**config.mk**
```make
export PLATFORM = ihp-sg13g2
export DESIGN_NAME = ahb_periph_decoder_mux
export DESIGN_NICKNAME = d
export VERILOG_FILES = /design/src/rtl/ahb_periph_decoder_mux_pkg.sv /design/src/rtl/ahb_default_slave.sv /design/src/rtl/ahb_periph_decoder_mux.sv
export SDC_FILE = /design/constraint.sdc
export NUM_CORES = 1
export LEC_CHECK = 0
export BUFFER_PORTS_ARGS = -buffer_cell sg13g2_buf_4
export CAP_MARGIN = 10
export CORE_MARGIN = 20
export CORE_UTILIZATION = 35
export CTS_CLUSTER_SIZE = 7
export DETAILED_ROUTE_END_ITERATION = 12
export HOLD_SLACK_MARGIN = 0.06
export PLACE_DENSITY = 0.79
export SYNTH_ARGS = -nofsm -noshare
export SYNTH_HDL_FRONTEND = slang
export SYNTH_SLANG_ARGS = --single-unit
```
**constraint.sdc**
```tcl
create_clock -name HCLK -period 0.8 [get_ports HCLK]
set_input_delay 0.04 -clock HCLK [delete_from_list [all_inputs] [get_ports HCLK]]
set_output_delay 0.04 -clock HCLK [all_outputs]
set_load 0.01 [all_outputs]
```
**src/rtl/ahb_periph_decoder_mux_pkg.sv**
```systemverilog
// Shared constants and encodings for the AHB peripheral decoder/mux slice:
// slot count, default-slave states, HTRANS and HRESP values.
package ahb_periph_decoder_mux_pkg;

    localparam int unsigned NSLOT = 4;

    typedef enum logic [1:0] {
        DS_IDLE = 2'd0,
        DS_ERR1 = 2'd1,
        DS_ERR2 = 2'd2
    } ds_state_e;

    typedef enum logic [1:0] {
        HTRANS_IDLE   = 2'b00,
        HTRANS_BUSY   = 2'b01,
        HTRANS_NONSEQ = 2'b10,
        HTRANS_SEQ    = 2'b11
    } htrans_e;

    localparam logic HRESP_OKAY  = 1'b0;
    localparam logic HRESP_ERROR = 1'b1;

endpackage

```
**src/rtl/ahb_default_slave.sv**
```systemverilog
// Default slave for unmapped addresses: answers active transfers with a
// two-cycle ERROR response; IDLE/BUSY transfers get a zero-wait OKAY.
module ahb_default_slave
    import ahb_periph_decoder_mux_pkg::*;
(
    input  logic        HCLK,
    input  logic        HRESETn,
    input  logic        def_hit,
    input  logic        HREADY,
    input  logic [1:0]  HTRANS,
    output logic        ready,
    output logic        resp,
    output logic [31:0] rdata
);

    ds_state_e state;
    logic      active;
    logic      qualify;

    always_comb begin
        active  = (HTRANS == HTRANS_NONSEQ) || (HTRANS == HTRANS_SEQ);
        qualify = def_hit && HREADY && active;
    end

    assign rdata = '0;

    always_ff @(posedge HCLK or negedge HRESETn) begin
        if (!HRESETn) begin
            state <= DS_IDLE;
            ready <= 1'b1;
            resp  <= HRESP_OKAY;
        end else begin
            unique case (state)
                DS_IDLE: begin
                    if (qualify) begin
                        state <= DS_ERR1;
                        ready <= 1'b0;
                        resp  <= HRESP_ERROR;
                    end
                end
                DS_ERR1: begin
                    state <= DS_ERR2;
                    ready <= 1'b1;
                    resp  <= HRESP_ERROR;
                end
                DS_ERR2: begin
                    // A fresh unmapped transfer accepted on the closing cycle chains a new error
                    if (qualify) begin
                        state <= DS_ERR1;
                        ready <= 1'b0;
                        resp  <= HRESP_ERROR;
                    end else begin
                        state <= DS_IDLE;
                        ready <= 1'b1;
                        resp  <= HRESP_OKAY;
                    end
                end
                default: begin
                    state <= DS_IDLE;
                    ready <= 1'b1;
                    resp  <= HRESP_OKAY;
                end
            endcase
        end
    end

endmodule

```
**src/rtl/ahb_periph_decoder_mux.sv**
```systemverilog
// AHB-Lite decoder and response mux for four peripheral slots (slot 0 = RCC)
// plus an internal default slave for unmapped addresses.
module ahb_periph_decoder_mux
    import ahb_periph_decoder_mux_pkg::*;
#(
    parameter logic [15:0] BASE0 = 16'h4002,
    parameter logic [15:0] BASE1 = 16'h4003,
    parameter logic [15:0] BASE2 = 16'h4004,
    parameter logic [15:0] BASE3 = 16'h4005
)
(
    input  logic                HCLK,
    input  logic                HRESETn,
    input  logic                HSEL,
    input  logic                HREADY,
    input  logic [1:0]          HTRANS,
    input  logic [31:0]         HADDR,
    output logic [NSLOT-1:0]    HSEL_S,
    input  logic [NSLOT-1:0]    HREADYOUT_S,
    input  logic [NSLOT-1:0]    HRESP_S,
    input  logic [32*NSLOT-1:0] HRDATA_S,
    output logic                HREADYOUT,
    output logic                HRESP,
    output logic [31:0]         HRDATA
);

    localparam logic [15:0] BASES [NSLOT] = '{BASE0, BASE1, BASE2, BASE3};

    logic           found;
    logic           def_hit;
    logic [NSLOT:0] dsel;
    logic           ds_ready;
    logic           ds_resp;
    logic [31:0]    ds_rdata;
    logic           unused_addr;

    assign unused_addr = ^HADDR[15:0];

    // Lowest matching index wins so overlapping bases still give a one-hot select
    always_comb begin
        HSEL_S = '0;
        found  = 1'b0;
        for (int unsigned i = 0; i < NSLOT; i++) begin
            if (HSEL && (HADDR[31:16] == BASES[i]) && !found) begin
                HSEL_S[i] = 1'b1;
                found     = 1'b1;
            end
        end
        def_hit = HSEL && !found;
    end

    always_ff @(posedge HCLK or negedge HRESETn) begin
        if (!HRESETn) begin
            dsel <= '0;
        end else if (HREADY) begin
            dsel <= {def_hit, HSEL_S};
        end
    end

    ahb_default_slave u_default_slave (
        .HCLK    (HCLK),
        .HRESETn (HRESETn),
        .def_hit (def_hit),
        .HREADY  (HREADY),
        .HTRANS  (HTRANS),
        .ready   (ds_ready),
        .resp    (ds_resp),
        .rdata   (ds_rdata)
    );

    always_comb begin
        HREADYOUT = 1'b1;
        HRESP     = HRESP_OKAY;
        HRDATA    = '0;
        if (dsel[NSLOT]) begin
            HREADYOUT = ds_ready;
            HRESP     = ds_resp;
            HRDATA    = ds_rdata;
        end else begin
            for (int unsigned i = 0; i < NSLOT; i++) begin
                if (dsel[i]) begin
                    HREADYOUT = HREADYOUT_S[i];
                    HRESP     = HRESP_S[i];
                    HRDATA    = HRDATA_S[32*i +: 32];
                end
            end
        end
    end

endmodule

```
== Word level (Yosys, flattened, before mapping) ==
Index checks and enable logic that the tools add are counted.

* Output and inout bits: 38
* Input bits: 174
* Logic and storage cells: 60
* Flip-flop bits (word level): 9

* Muxes and demuxes: 31
* Equality and inequality tests: 9
* Reduce and logical (&&, ||, !) cells: 16

{| class="wikitable"
|+ Operators with widths
! cell !! number
|-
| $mux W32 || 5
|-
| $eq A16 B15 Y1 const B || 4
|-
| $mux W1 || 22
|-
| $logic_and A1 B1 Y1 || 10
|-
| $eq A2 B2 Y1 const B || 3
|-
| $pmux W2 S3 || 1
|-
| $logic_not A1 Y1 || 4
|-
| $pmux W1 S3 || 1
|-
| $eq A2 B1 Y1 const B || 1
|-
| $logic_not A2 Y1 || 1
|-
| $mux W2 || 1
|-
| $ne A2 B1 Y1 const B || 1
|-
| $pmux W1 S2 || 1
|-
| $logic_or A1 B1 Y1 || 1
|}

== Longest topological paths before layout ==
Gate-level depths: netlist of the first run.

* Word-level depth: 18
* Mapped depth: 6
* Gate-level depth less buffers: 4

== Cells and area by module ==
From an unflattened synthesis of the first run, not the netlist that was laid out.

* Cells, all modules: 324
* Area total of the unflattened synthesis: 3511.4 um^2

{| class="wikitable"
|+ Modules (own cells, without submodules)
! module !! area an instance (um^2) !! cells an instance !! times used !! sequential area each (um^2)
|-
| ahb_periph_decoder_mux || 3001.6 || 278 || 1 || 244.9
|-
| ahb_default_slave || 509.8 || 46 || 1 || 196.0
|}

== Worst setup path before layout of the first run ==
OpenSTA, ideal clock, no wires.

* Path kind: register -> output
* Start point: reg dsel[1]
* End point: out HRDATA[12]
* Data arrival time: 741 ps
* Required time: 760 ps
* Path buffers: 3
* Path slack: 19 ps
* Stages on the path, launching flop included: 7
* Path through: dfrbpq_1 -> buf_1 -> buf_2 -> buf_2 -> o21ai_1 -> a22oi_1 -> nor2_1

* Word-level cells in the longest chain between the ends: 4

{| class="wikitable"
|+ RTL lines
! item !! RTL line !! text
|-
| from (decl) || ahb_periph_decoder_mux.sv:31 || <nowiki>logic [NSLOT:0] dsel;</nowiki>
|-
| from (signal assigned) || ahb_periph_decoder_mux.sv:56 || <nowiki>dsel <= {def_hit, HSEL_S};</nowiki>
|-
| $mux W32 (3 in series) || ahb_periph_decoder_mux.sv:81 || <nowiki>if (dsel[i]) begin</nowiki>
|-
| $mux W32 || ahb_periph_decoder_mux.sv:75 || <nowiki>if (dsel[NSLOT]) begin</nowiki>
|-
| to (decl) || ahb_periph_decoder_mux.sv:24 || <nowiki>output logic [31:0] HRDATA</nowiki>
|}

No other way between the ends.

== Worst setup path after layout of the first run ==
* Start point: reg dsel[1]
* End point: out HREADYOUT

* Word-level cells in the longest chain between the ends: 4

{| class="wikitable"
|+ RTL lines
! item !! RTL line !! text
|-
| $mux W1 (3 in series) || ahb_periph_decoder_mux.sv:81 ||
|-
| $mux W1 || ahb_periph_decoder_mux.sv:75 ||
|-
| to (decl) || ahb_periph_decoder_mux.sv:22 || <nowiki>output logic HREADYOUT,</nowiki>
|}

No other way between the ends.

==> summary.txt, run 1 <==
status: finished, violations left
failing checks: setup timing
antenna fix cells: 0
Post-DRT Antenna Nets: 0
fin area: 0.00686 sq mm
Initial Util: 0.368
syn_nets: 503
Final setup viols: 38
Max Cap Viol: 0
multiplexer share of the synthesized area: 0
Fillers: 390
num rows: 24
RSZ-0062 raised after global routing: yes
Worst Reg-to-Reg Cells: 3
initial antenna violation count: 0
Die ar.: 0.0182 sq mm
CTS buffer count: 3
Critical Path RT: 0.76 ns
Synth area leaders: a21oi_1 19%, dfrbpq_1 14%, o21ai_1 12%
Seq cells post-synth: 9
Clock Path Buffers: 2
critical-path cell list: buf_1, nor2_1, a221oi_1, o21ai_1, o21ai_1, buf_4
Die X: 135 microns
fraction of layout cells with a size suffix above 1: 0.483
Worst setup SP type: flop
Compound-Gate Fraction of Synth Area: 0.445
overall routed net length: 14.3 mm
clk sinks: 9
Hold Fails Final Rpt: 0
final core occ: 0.800
FF-to-FF End: u_default_slave.state[0]
drt wl/cell: 25.6 microns
xor/xnor share of the synthesized area: 0
fin crit share: 1.34
Least-Margin Pin Slew: 0.189 ns
CP arrival: 1.03 ns
Cell Area, Synth: 0.00315 sq mm
TritonCTS clock tree: done
clock-pin slew on the worst setup and hold paths: 0.04 ns
Reg2Reg Launch Point: u_default_slave.state[0]
total power: 0.00149 W
most used cell, CP: o21ai_1
die height: 135 microns
CP max FO: 5
max-fanout violation count: 0
routability cong.: 0.589
multi-input logic area: 0.00235 sq mm
Final nets: 736
Total Routing Usage GR: 0.101
DP Wirelength: 12.7 mm
Max-slew headroom: 0.925
Synth cell types: 23
register area share after synthesis: 0.140
Achievable Freq: 935 MHz
synth warn: 1
clock skew: 0.0000532 ns
top-count cell post-synth: a21oi_1
Top Ports: 212
top cell type's share of synthesized area: 0.193
capturing element type of the critical path: output pin
grt total ovfl: 0
Pre-Repair DR Iteration Count: 4
DRC Markers: 0
Min-Delay Path Class: input pin to asynchronous set/reset pin
first-pass GRT wire length: 20.3 mm
leakage power: 187 nW
vias in the first global route: 2881
Synth top cells by count: 67 x a21oi_1, 42 x o21ai_1, 37 x inv_1, 37 x nor2_1, 36 x nand2_1
area grow syn2layout: 118%
Setup Crit Path Kind: flop to output pin
DR vias: 3027
Root Driver: buf_4
1st-iter DRT viols: 164
Final WS setup: -0.269 ns
peak supply drop: 10000 uV
Syn Inst Count: 329
CTS HTree Levels: 1
simple-gate area share of the yosys netlist: 0.265
area leader, netlist: a21oi_1
main combinational cell family by area after synthesis: compound AO/OA/AOI/OAI gates
pwr dens: 217 mW/mm^2
core area: 0.00858 sq mm
Main synth FF type: dfrbpq_1
Crit path largest cell delay: 0.22 ns
r2r setup slk: 0.10 ns
pin count of the biggest net entering global routing: 9
final worst path period need: 1.07 ns
CP max-delay cell: dfrbpq_2
average footprint of a synthesized cell: 9.58 sq um
worst skew pair latency: 0.17 ns
max-slew violation count: 0
placed instance area: 0.00655 sq mm
tap cells: 0
vias per inst: 5.40
FF/Latch Area: 448 sq um
port bufs: 194
cell type report:
type	count	area share
clock buffer	3	0.00634
clock inverter	1	0.000793
inverter	37	0.0293
multi-input combinational	248	0.342
sequential	9	0.0653
timing repair buffer	263	0.556
placed cells by master, fill, tap and decap left out, types with 3 or more instances in the layout:
| cell | n |
|---|---|
| nor2_2 | 3 |
| buf_4 | 201 |
| buf_1 | 25 |
| dfrbpq_2 | 4 |
| buf_2 | 17 |
| dfrbpq_1 | 5 |
| a21oi_1 | 67 |
| nor2b_1 | 3 |
| nor3_2 | 4 |
| nand2_1 | 20 |
| nand4_1 | 5 |
| a22oi_1 | 33 |
| buf_8 | 20 |
| buf_16 | 3 |
| nand2b_1 | 9 |
| o21ai_1 | 42 |
| nor2_1 | 34 |
| nand2_2 | 16 |
| inv_1 | 38 |
cell families after synthesis:
| group | count (synthesis) |
|---|---|
| flops | 9 |
| buf+inv | 72 |
| simple gates | 102 |
| compound gates | 146 |
sequential cells by signal (all words and copies together), names as in the netlist:
| signal | count |
|---|---|
| u_default_slave.state | 2 |
| u_default_slave.resp | 1 |
| dsel | 5 |
| u_default_slave.ready | 1 |
per-layer routing:
layer   GRT usage  wire, microns  up-vias
Metal1          -              -     1600
Metal4          0            362        2
Metal2      0.252           7270     1340
Metal3      0.163           6700       85
Metal5          0              4        -
report_power, final:
group | total (W) | internal (W) | switching [W]
clock | 0.000244 | 0.000141 | 0.000103
combinational | 0.000602 | 0.000435 | 0.000167
sequential | 0.000645 | 0.000636 | 0.00000893
total | 0.00149 | 0.00121 | 0.000278
stage by stage:
| step | hold WS [ns] | setup TNS (ns) | instances | setup slack, ns |
|---|---|---|---|---|
| 2_1_floorplan | 0.137 | 0 | 329 | 0.0193 |
| 6_report | 0.0714 | -7.05 | 561 | -0.269 |
| 4_1_cts | 0.0692 | -7.07 | 560 | -0.239 |
| 3_5_place_dp | 0.242 | -3.39 | 554 | -0.125 |
| 5_1_grt | 0.0672 | -9.73 | 561 | -0.334 |
| 3_3_place_gp | 0.235 | -2.09 | 554 | -0.0813 |
worst max-delay path by stage:
stage	startpoint	end	depth (start not counted)
after floorplan	dsel[1]	HRDATA[12]	6
after CTS	dsel[0]	HRDATA[2]	7
after detailed placement	HADDR[29]	HSEL_S[0]	6
after global placement	HADDR[29]	HSEL_S[2]	6
final	dsel[1]	HREADYOUT	6
after global routing	dsel[1]	HREADYOUT	6
worst max-delay path, delay by kind of cell (launching register included):
family	cells	cell delay [ns]
flip-flops	1	0.22
AO/OA/AOI/OAI	3	0.39
AND/OR/NAND/NOR	1	0.05
buffers and inverters	2	0.21
repair_timing:
item / in CTS / in global routing
pin swaps: 31 / 62
gates resized for setup: 19 / 26
hold buffers: 0 / 0
setup buffers: 2 / 3
setup endpoints to repair: 38 / 45
Power figures use the tool's default switching activity.
==> inputs of run 2 (changes only) <==
==> constraint.sdc (replaced) <==
create_clock -name HCLK -period 0.8 [get_ports HCLK]
set_input_delay 0.08 -clock HCLK [delete_from_list [all_inputs] [get_ports HCLK]]
set_output_delay 0.08 -clock HCLK [all_outputs]
set_load 0.01 [all_outputs]
==> run 2 against run 1 <==
Effect of this change:
- the run still ends with setup timing unresolved
- clock-buffer cell count did not move
- hold slack improved by 0.013 ns
- core utilization rose by 3.2 points
- critical path depth did not move
- clock skew barely moved
- sequential share of layout area fell by 0.28 points
- routed wire length rose by 4.1%
==> summary.txt, run 2 (synthesis results as in run 1) <==
drt wl/cell: 26.4 microns
Root Driver: buf_4
Reg2Reg Launch Point: u_default_slave.state[0]
final worst path period need: 1.08 ns
DP Wirelength: 12.8 mm
Max-slew headroom: 0.947
Min-Delay Path Class: input pin to asynchronous set/reset pin
Die ar.: 0.0182 sq mm
capturing element type of the critical path: output pin
cts hold-fix bufs: 0
Setup Crit Path Kind: flop to output pin
Initial Util: 0.368
max reg flops: 5
Biggest register: dsel
1st-iter DRT viols: 209
leakage power: 180 nW
commonest non-fill, non-tap cell in the layout: buf_4
placed cell count: 556
max-slew violation count: 0
first-pass GRT wire length: 21.6 mm
Total Routing Usage GR: 0.108
pin count of the biggest net entering global routing: 9
CTS buffer count: 3
FF-to-FF End: u_default_slave.ready
Top Ports: 212
Least-Margin Pin Slew: 0.132 ns
CP max FO: 8
most frequent cells in the layout: 202 x buf_4, 49 x a21oi_1, 42 x o21ai_1
Achievable Freq: 928 MHz
worst skew pair latency: 0.16 ns
Worst setup SP type: flop
failing checks: setup timing
Worst Setup SP: dsel[3]
Final nets: 740
overall routed net length: 14.9 mm
max-fanout violation count: 0
grt total ovfl: 0
clock-pin slew on the worst setup and hold paths: 0.04 ns
top flop regs: dsel x5, u_default_slave.state x2
Worst Reg-to-Reg Cells: 4
routability cong.: 0.594
Critical Path RT: 0.72 ns
vias in the first global route: 3043
Clock Path Buffers: 2
clk sinks: 9
CTS HTree Levels: 1
worst hold slack: 0.0843 ns
TritonCTS clock tree: done
core area: 0.00858 sq mm
final non-filler cell total: 565
Final WS setup: -0.278 ns
vias per inst: 5.48
tap cells: 0
pre-CTS WS: -0.167 ns
Final setup viols: 45
DRC Markers: 0
num rows: 24
CP arrival: 1.00 ns
pwr dens: 210 mW/mm^2
Post-DRT Antenna Nets: 0
DR vias: 3099
Pre-Repair DR Iteration Count: 4
RSZ-0062 raised after global routing: yes
r2r setup slk: 0.08 ns
area grow syn2layout: 126%
die height: 135 microns
antenna fix cells: 0
clock skew: 0.0000287 ns
status: finished, violations left
port bufs: 194
Hold Fails Final Rpt: 0
peak supply drop: 5690 uV
fraction of layout cells with a size suffix above 1: 0.510
initial antenna violation count: 0
Max Cap Viol: 0
Die X: 135 microns
fin crit share: 1.35
## run 2: per-stage QoR
step           TNS [ns]   util  instance area, sq um  power (W)
3_3_place_gp      -4.07  0.759                  6510    0.00122
6_report          -9.29  0.832                  7140    0.00150
5_1_grt          -12.20  0.832                  7140    0.00156
4_1_cts           -8.93  0.787                  6760    0.00148
3_5_place_dp      -4.94  0.759                  6510    0.00123
2_1_floorplan    -0.112      -                  3180   0.000746
## run 2: worst max path at each step
stage | slack (ns) | end
after floorplan | -0.03 | HSEL_S[0]
after global placement | -0.13 | HSEL_S[2]
after detailed placement | -0.17 | HSEL_S[1]
after CTS | -0.26 | HRDATA[24]
after global routing | -0.35 | HRDATA[31]
final | -0.28 | HRDATA[31]
## run 2: per-layer routing
layer	wire length [microns]	part of all wire	GRT usage
Metal2	7780	0.52	0.285
Metal5	0	0	0
Metal3	6370	0.43	0.161
Metal4	780	0.052	0.00158
## run 2: final cells by class
| type | count | area (sq um) |
|---|---|---|
| clock buffers | 3 | 43.5 |
| clock inverters | 1 | 5.44 |
| fillers | 358 | 1440 |
| inverters | 37 | 201 |
| multi-input cells | 248 | 2430 |
| flip-flops and latches | 9 | 446 |
| repair buffers | 267 | 4020 |
## run 2: repair_timing
item / in CTS / in global routing
pin swaps: 14 / 62
resized for setup: 27 / 51
setup buffers: 6 / 3
hold endpoints to repair: 0 / 0
setup endpoints to repair: 38 / 46
## run 2: critical path, cell delays in order, from the launching register on
cell      delay [ns]
dfrbpq_2        0.22
buf_8           0.10
buf_2           0.11
a21oi_1         0.13
a22oi_1         0.10
nor2_2          0.07
buf_4           0.10
## run 2: where the power goes
part | switching (W) | internal (W) | total, W
registers | 0.00000832 | 0.000635 | 0.000644
logic | 0.000176 | 0.000435 | 0.000611
clock network | 0.000104 | 0.000141 | 0.000246
==> inputs of run 3 (changes only) <==
--- a/config.mk
+++ b/config.mk
@@ -8,11 +8,12 @@
 export BUFFER_PORTS_ARGS = -buffer_cell sg13g2_buf_4
 export CAP_MARGIN = 10
 export CORE_MARGIN = 20
-export CORE_UTILIZATION = 35
+export CORE_UTILIZATION = 37
 export CTS_CLUSTER_SIZE = 7
 export DETAILED_ROUTE_END_ITERATION = 12
 export HOLD_SLACK_MARGIN = 0.06
-export PLACE_DENSITY = 0.79
+export PLACE_DENSITY = 0.8
 export SYNTH_ARGS = -nofsm -noshare
 export SYNTH_HDL_FRONTEND = slang
+export SYNTH_HIERARCHICAL = 1
 export SYNTH_SLANG_ARGS = --single-unit
==> run 3 against run 2 <==
Effect of this change:
- the flow still finishes with violations (setup timing)
- setup slack got worse by 0.11 ns
- sequential power barely moved
- register-to-register slack gained 0.05 ns
- non-clock buffer count down 2
- clock power grew 2%
==> summary.txt, run 3 <==
Final WS setup: -0.392 ns
failing checks: setup timing
first-pass GRT wire length: 21.3 mm
vias per inst: 5.28
port bufs: 194
most used cell, CP: buf_8
critical-path cell list: nor2b_2, buf_8, buf_8, a221oi_1, or3_1, a22oi_1, buf_4
Clock Path Buffers: 2
DRT Metal2 WL: 8.16 mm
total power: 0.00194 W
CP max FO: 5
clock skew: 0.0000941 ns
worst skew pair latency: 0.17 ns
final worst path period need: 1.19 ns
Biggest register: dsel
fin area: 0.00729 sq mm
grt total ovfl: 0
Pre-Repair DR Iteration Count: 4
overall routed net length: 14.6 mm
Synth cell types: 25
average footprint of a synthesized cell: 10.8 sq um
capturing element type of the critical path: output pin
Metal4 wire len: 440 microns
Max-slew headroom: 0.934
Crit path max-delay family: simple AND/OR/NAND/NOR gates
commonest non-fill, non-tap cell in the layout: buf_4
Final nets: 735
Critical Path RT: 0.72 ns
pwr dens: 266 mW/mm^2
Metal3 WL post-DR: 5.96 mm
Total Routing Usage GR: 0.100
CP arrival: 1.11 ns
Fillers: 415
max-slew violation count: 0
CP Buf/Inv Count: 3
die height: 137 microns
Seq cells post-synth: 9
most frequent cells in the layout: 200 x buf_4, 38 x inv_1, 36 x nor2b_1
Post-DRT Antenna Nets: 0
clk sinks: 9
Crit path largest cell delay: 0.18 ns
Die X: 137 microns
Worst setup SP type: flop
Synth area leaders: a221oi_1 14%, dfrbpq_1 13%, or3_1 12%
routability cong.: 0.643
Root Driver: buf_4
Cell Area, Synth: 0.00351 sq mm
TritonCTS clock tree: done
top flop regs: dsel x5, u_default_slave/state x2
area leader, netlist: a221oi_1
DP Wirelength: 13.0 mm
vias in the first global route: 2876
Achievable Freq: 839 MHz
Least-Margin Pin Slew: 0.166 ns
Initial Util: 0.383
Top Ports: 212
pin count of the biggest net entering global routing: 9
tap cells: 0
register area share after synthesis: 0.126
fin crit share: 1.49
RSZ-0062 raised after global routing: yes
status: finished, violations left
top-count cell post-synth: buf_1
Hold Fails Final Rpt: 0
Min-Delay Path Class: input pin to flop
CTS buffer count: 3
num rows: 25
1st-iter DRT viols: 218
CTS HTree Levels: 1
Final setup viols: 38
setup TNS: -12.45 ns
drt wl/cell: 26.0 microns
DRC Markers: 0
leakage power: 202 nW
Setup Crit Path Kind: flop to output pin
CP max-delay cell: dfrbpq_1
max-fanout violation count: 0
initial antenna violation count: 0
peak supply drop: 8630 uV
fraction of layout cells with a size suffix above 1: 0.452
area grow syn2layout: 107%
DR vias: 2957
worst hold slack: 0.0850 ns
Syn Inst Count: 324
final core occ: 0.795
placed instance area: 0.00694 sq mm
core area: 0.00916 sq mm
Die ar.: 0.0189 sq mm
Main synth FF type: dfrbpq_1
max reg flops: 5
clock-pin slew on the worst setup and hold paths: 0.04 ns
synth warn: 4
antenna fix cells: 0
Max Cap Viol: 0
top cell type's share of synthesized area: 0.141
Synth top cells by count: 57 x buf_1, 37 x inv_1, 37 x nor2b_1, 34 x a21oi_1, 34 x a221oi_1
[run 3: worst paths after layout]
path | start | endpoint | cells past startpoint | slack, ns
worst max-delay path | dsel[0] | HRDATA[21] | 7 | -0.39
worst min-delay path | HTRANS[1] | u_default_slave/state[0] | 3 | 0.09
worst max register to register | dsel[4] | dsel[4] | 3 | 0.13
worst min register to register | u_default_slave/state[1] | u_default_slave/state[1] | 1 | 0.25
max in group asynchronous | HRESETn | dsel[3] | 2 | 0.49
min in group asynchronous | HRESETn | u_default_slave/resp | 1 | 0.10
[run 3: where the power goes]
group | switching [W] | internal, W
logic | 0.000358 | 0.000689
clock network | 0.000109 | 0.000141
registers | 0.00000988 | 0.000634
total | 0.000477 | 0.00146
[run 3: worst reg2reg max path, stage delays in order (launching register included)]
cell      delay, ns
dfrbpq_1       0.22
buf_2          0.15
mux2_1         0.12
and2_1         0.07
[run 3: repair_timing]
item,4_1_cts,5_1_grt
endpoints found under the setup margin,38,42
pin swaps,14,16
resized for setup,17,7
cloned,0,0
setup buffers,5,0
hold buffers,0,0
[run 3: layout make-up]
class / instances / area (sq um) / share of cell area
tie cells: 32 / 232 / 0.0319
repair buffers: 265 / 3990 / 0.547
clock inverters: 1 / 5.44 / 0.000747
inverters: 37 / 201 / 0.0276
clock buffers: 3 / 43.5 / 0.00597
multi-input cells: 213 / 2380 / 0.326
flip-flops and latches: 9 / 443 / 0.0607
[run 3: logic make-up after synthesis]
| family | share of synthesized area |
|---|---|
| flops | 0.126 |
| buf+inv | 0.207 |
| simple gates | 0.308 |
| mux | 0.00517 |
| compound gates | 0.352 |
| other cells | 0.00207 |
[run 3: layer usage]
| metal | share of wire | vias to the layer above | global-route usage |
|---|---|---|---|
| Metal2 | 0.56 | 1290 | 0.269 |
| Metal3 | 0.41 | 72 | 0.148 |
| Metal5 | 0 | - | 0 |
| Metal4 | 0.030 | 0 | 0 |
| Metal1 | - | 1595 | - |
[run 3: per-stage QoR]
step	worst slack, ns	cells
2_1_floorplan	-0.101	355
3_3_place_gp	-0.228	553
3_5_place_dp	-0.259	553
4_1_cts	-0.389	561
5_1_grt	-0.454	560
6_report	-0.392	560
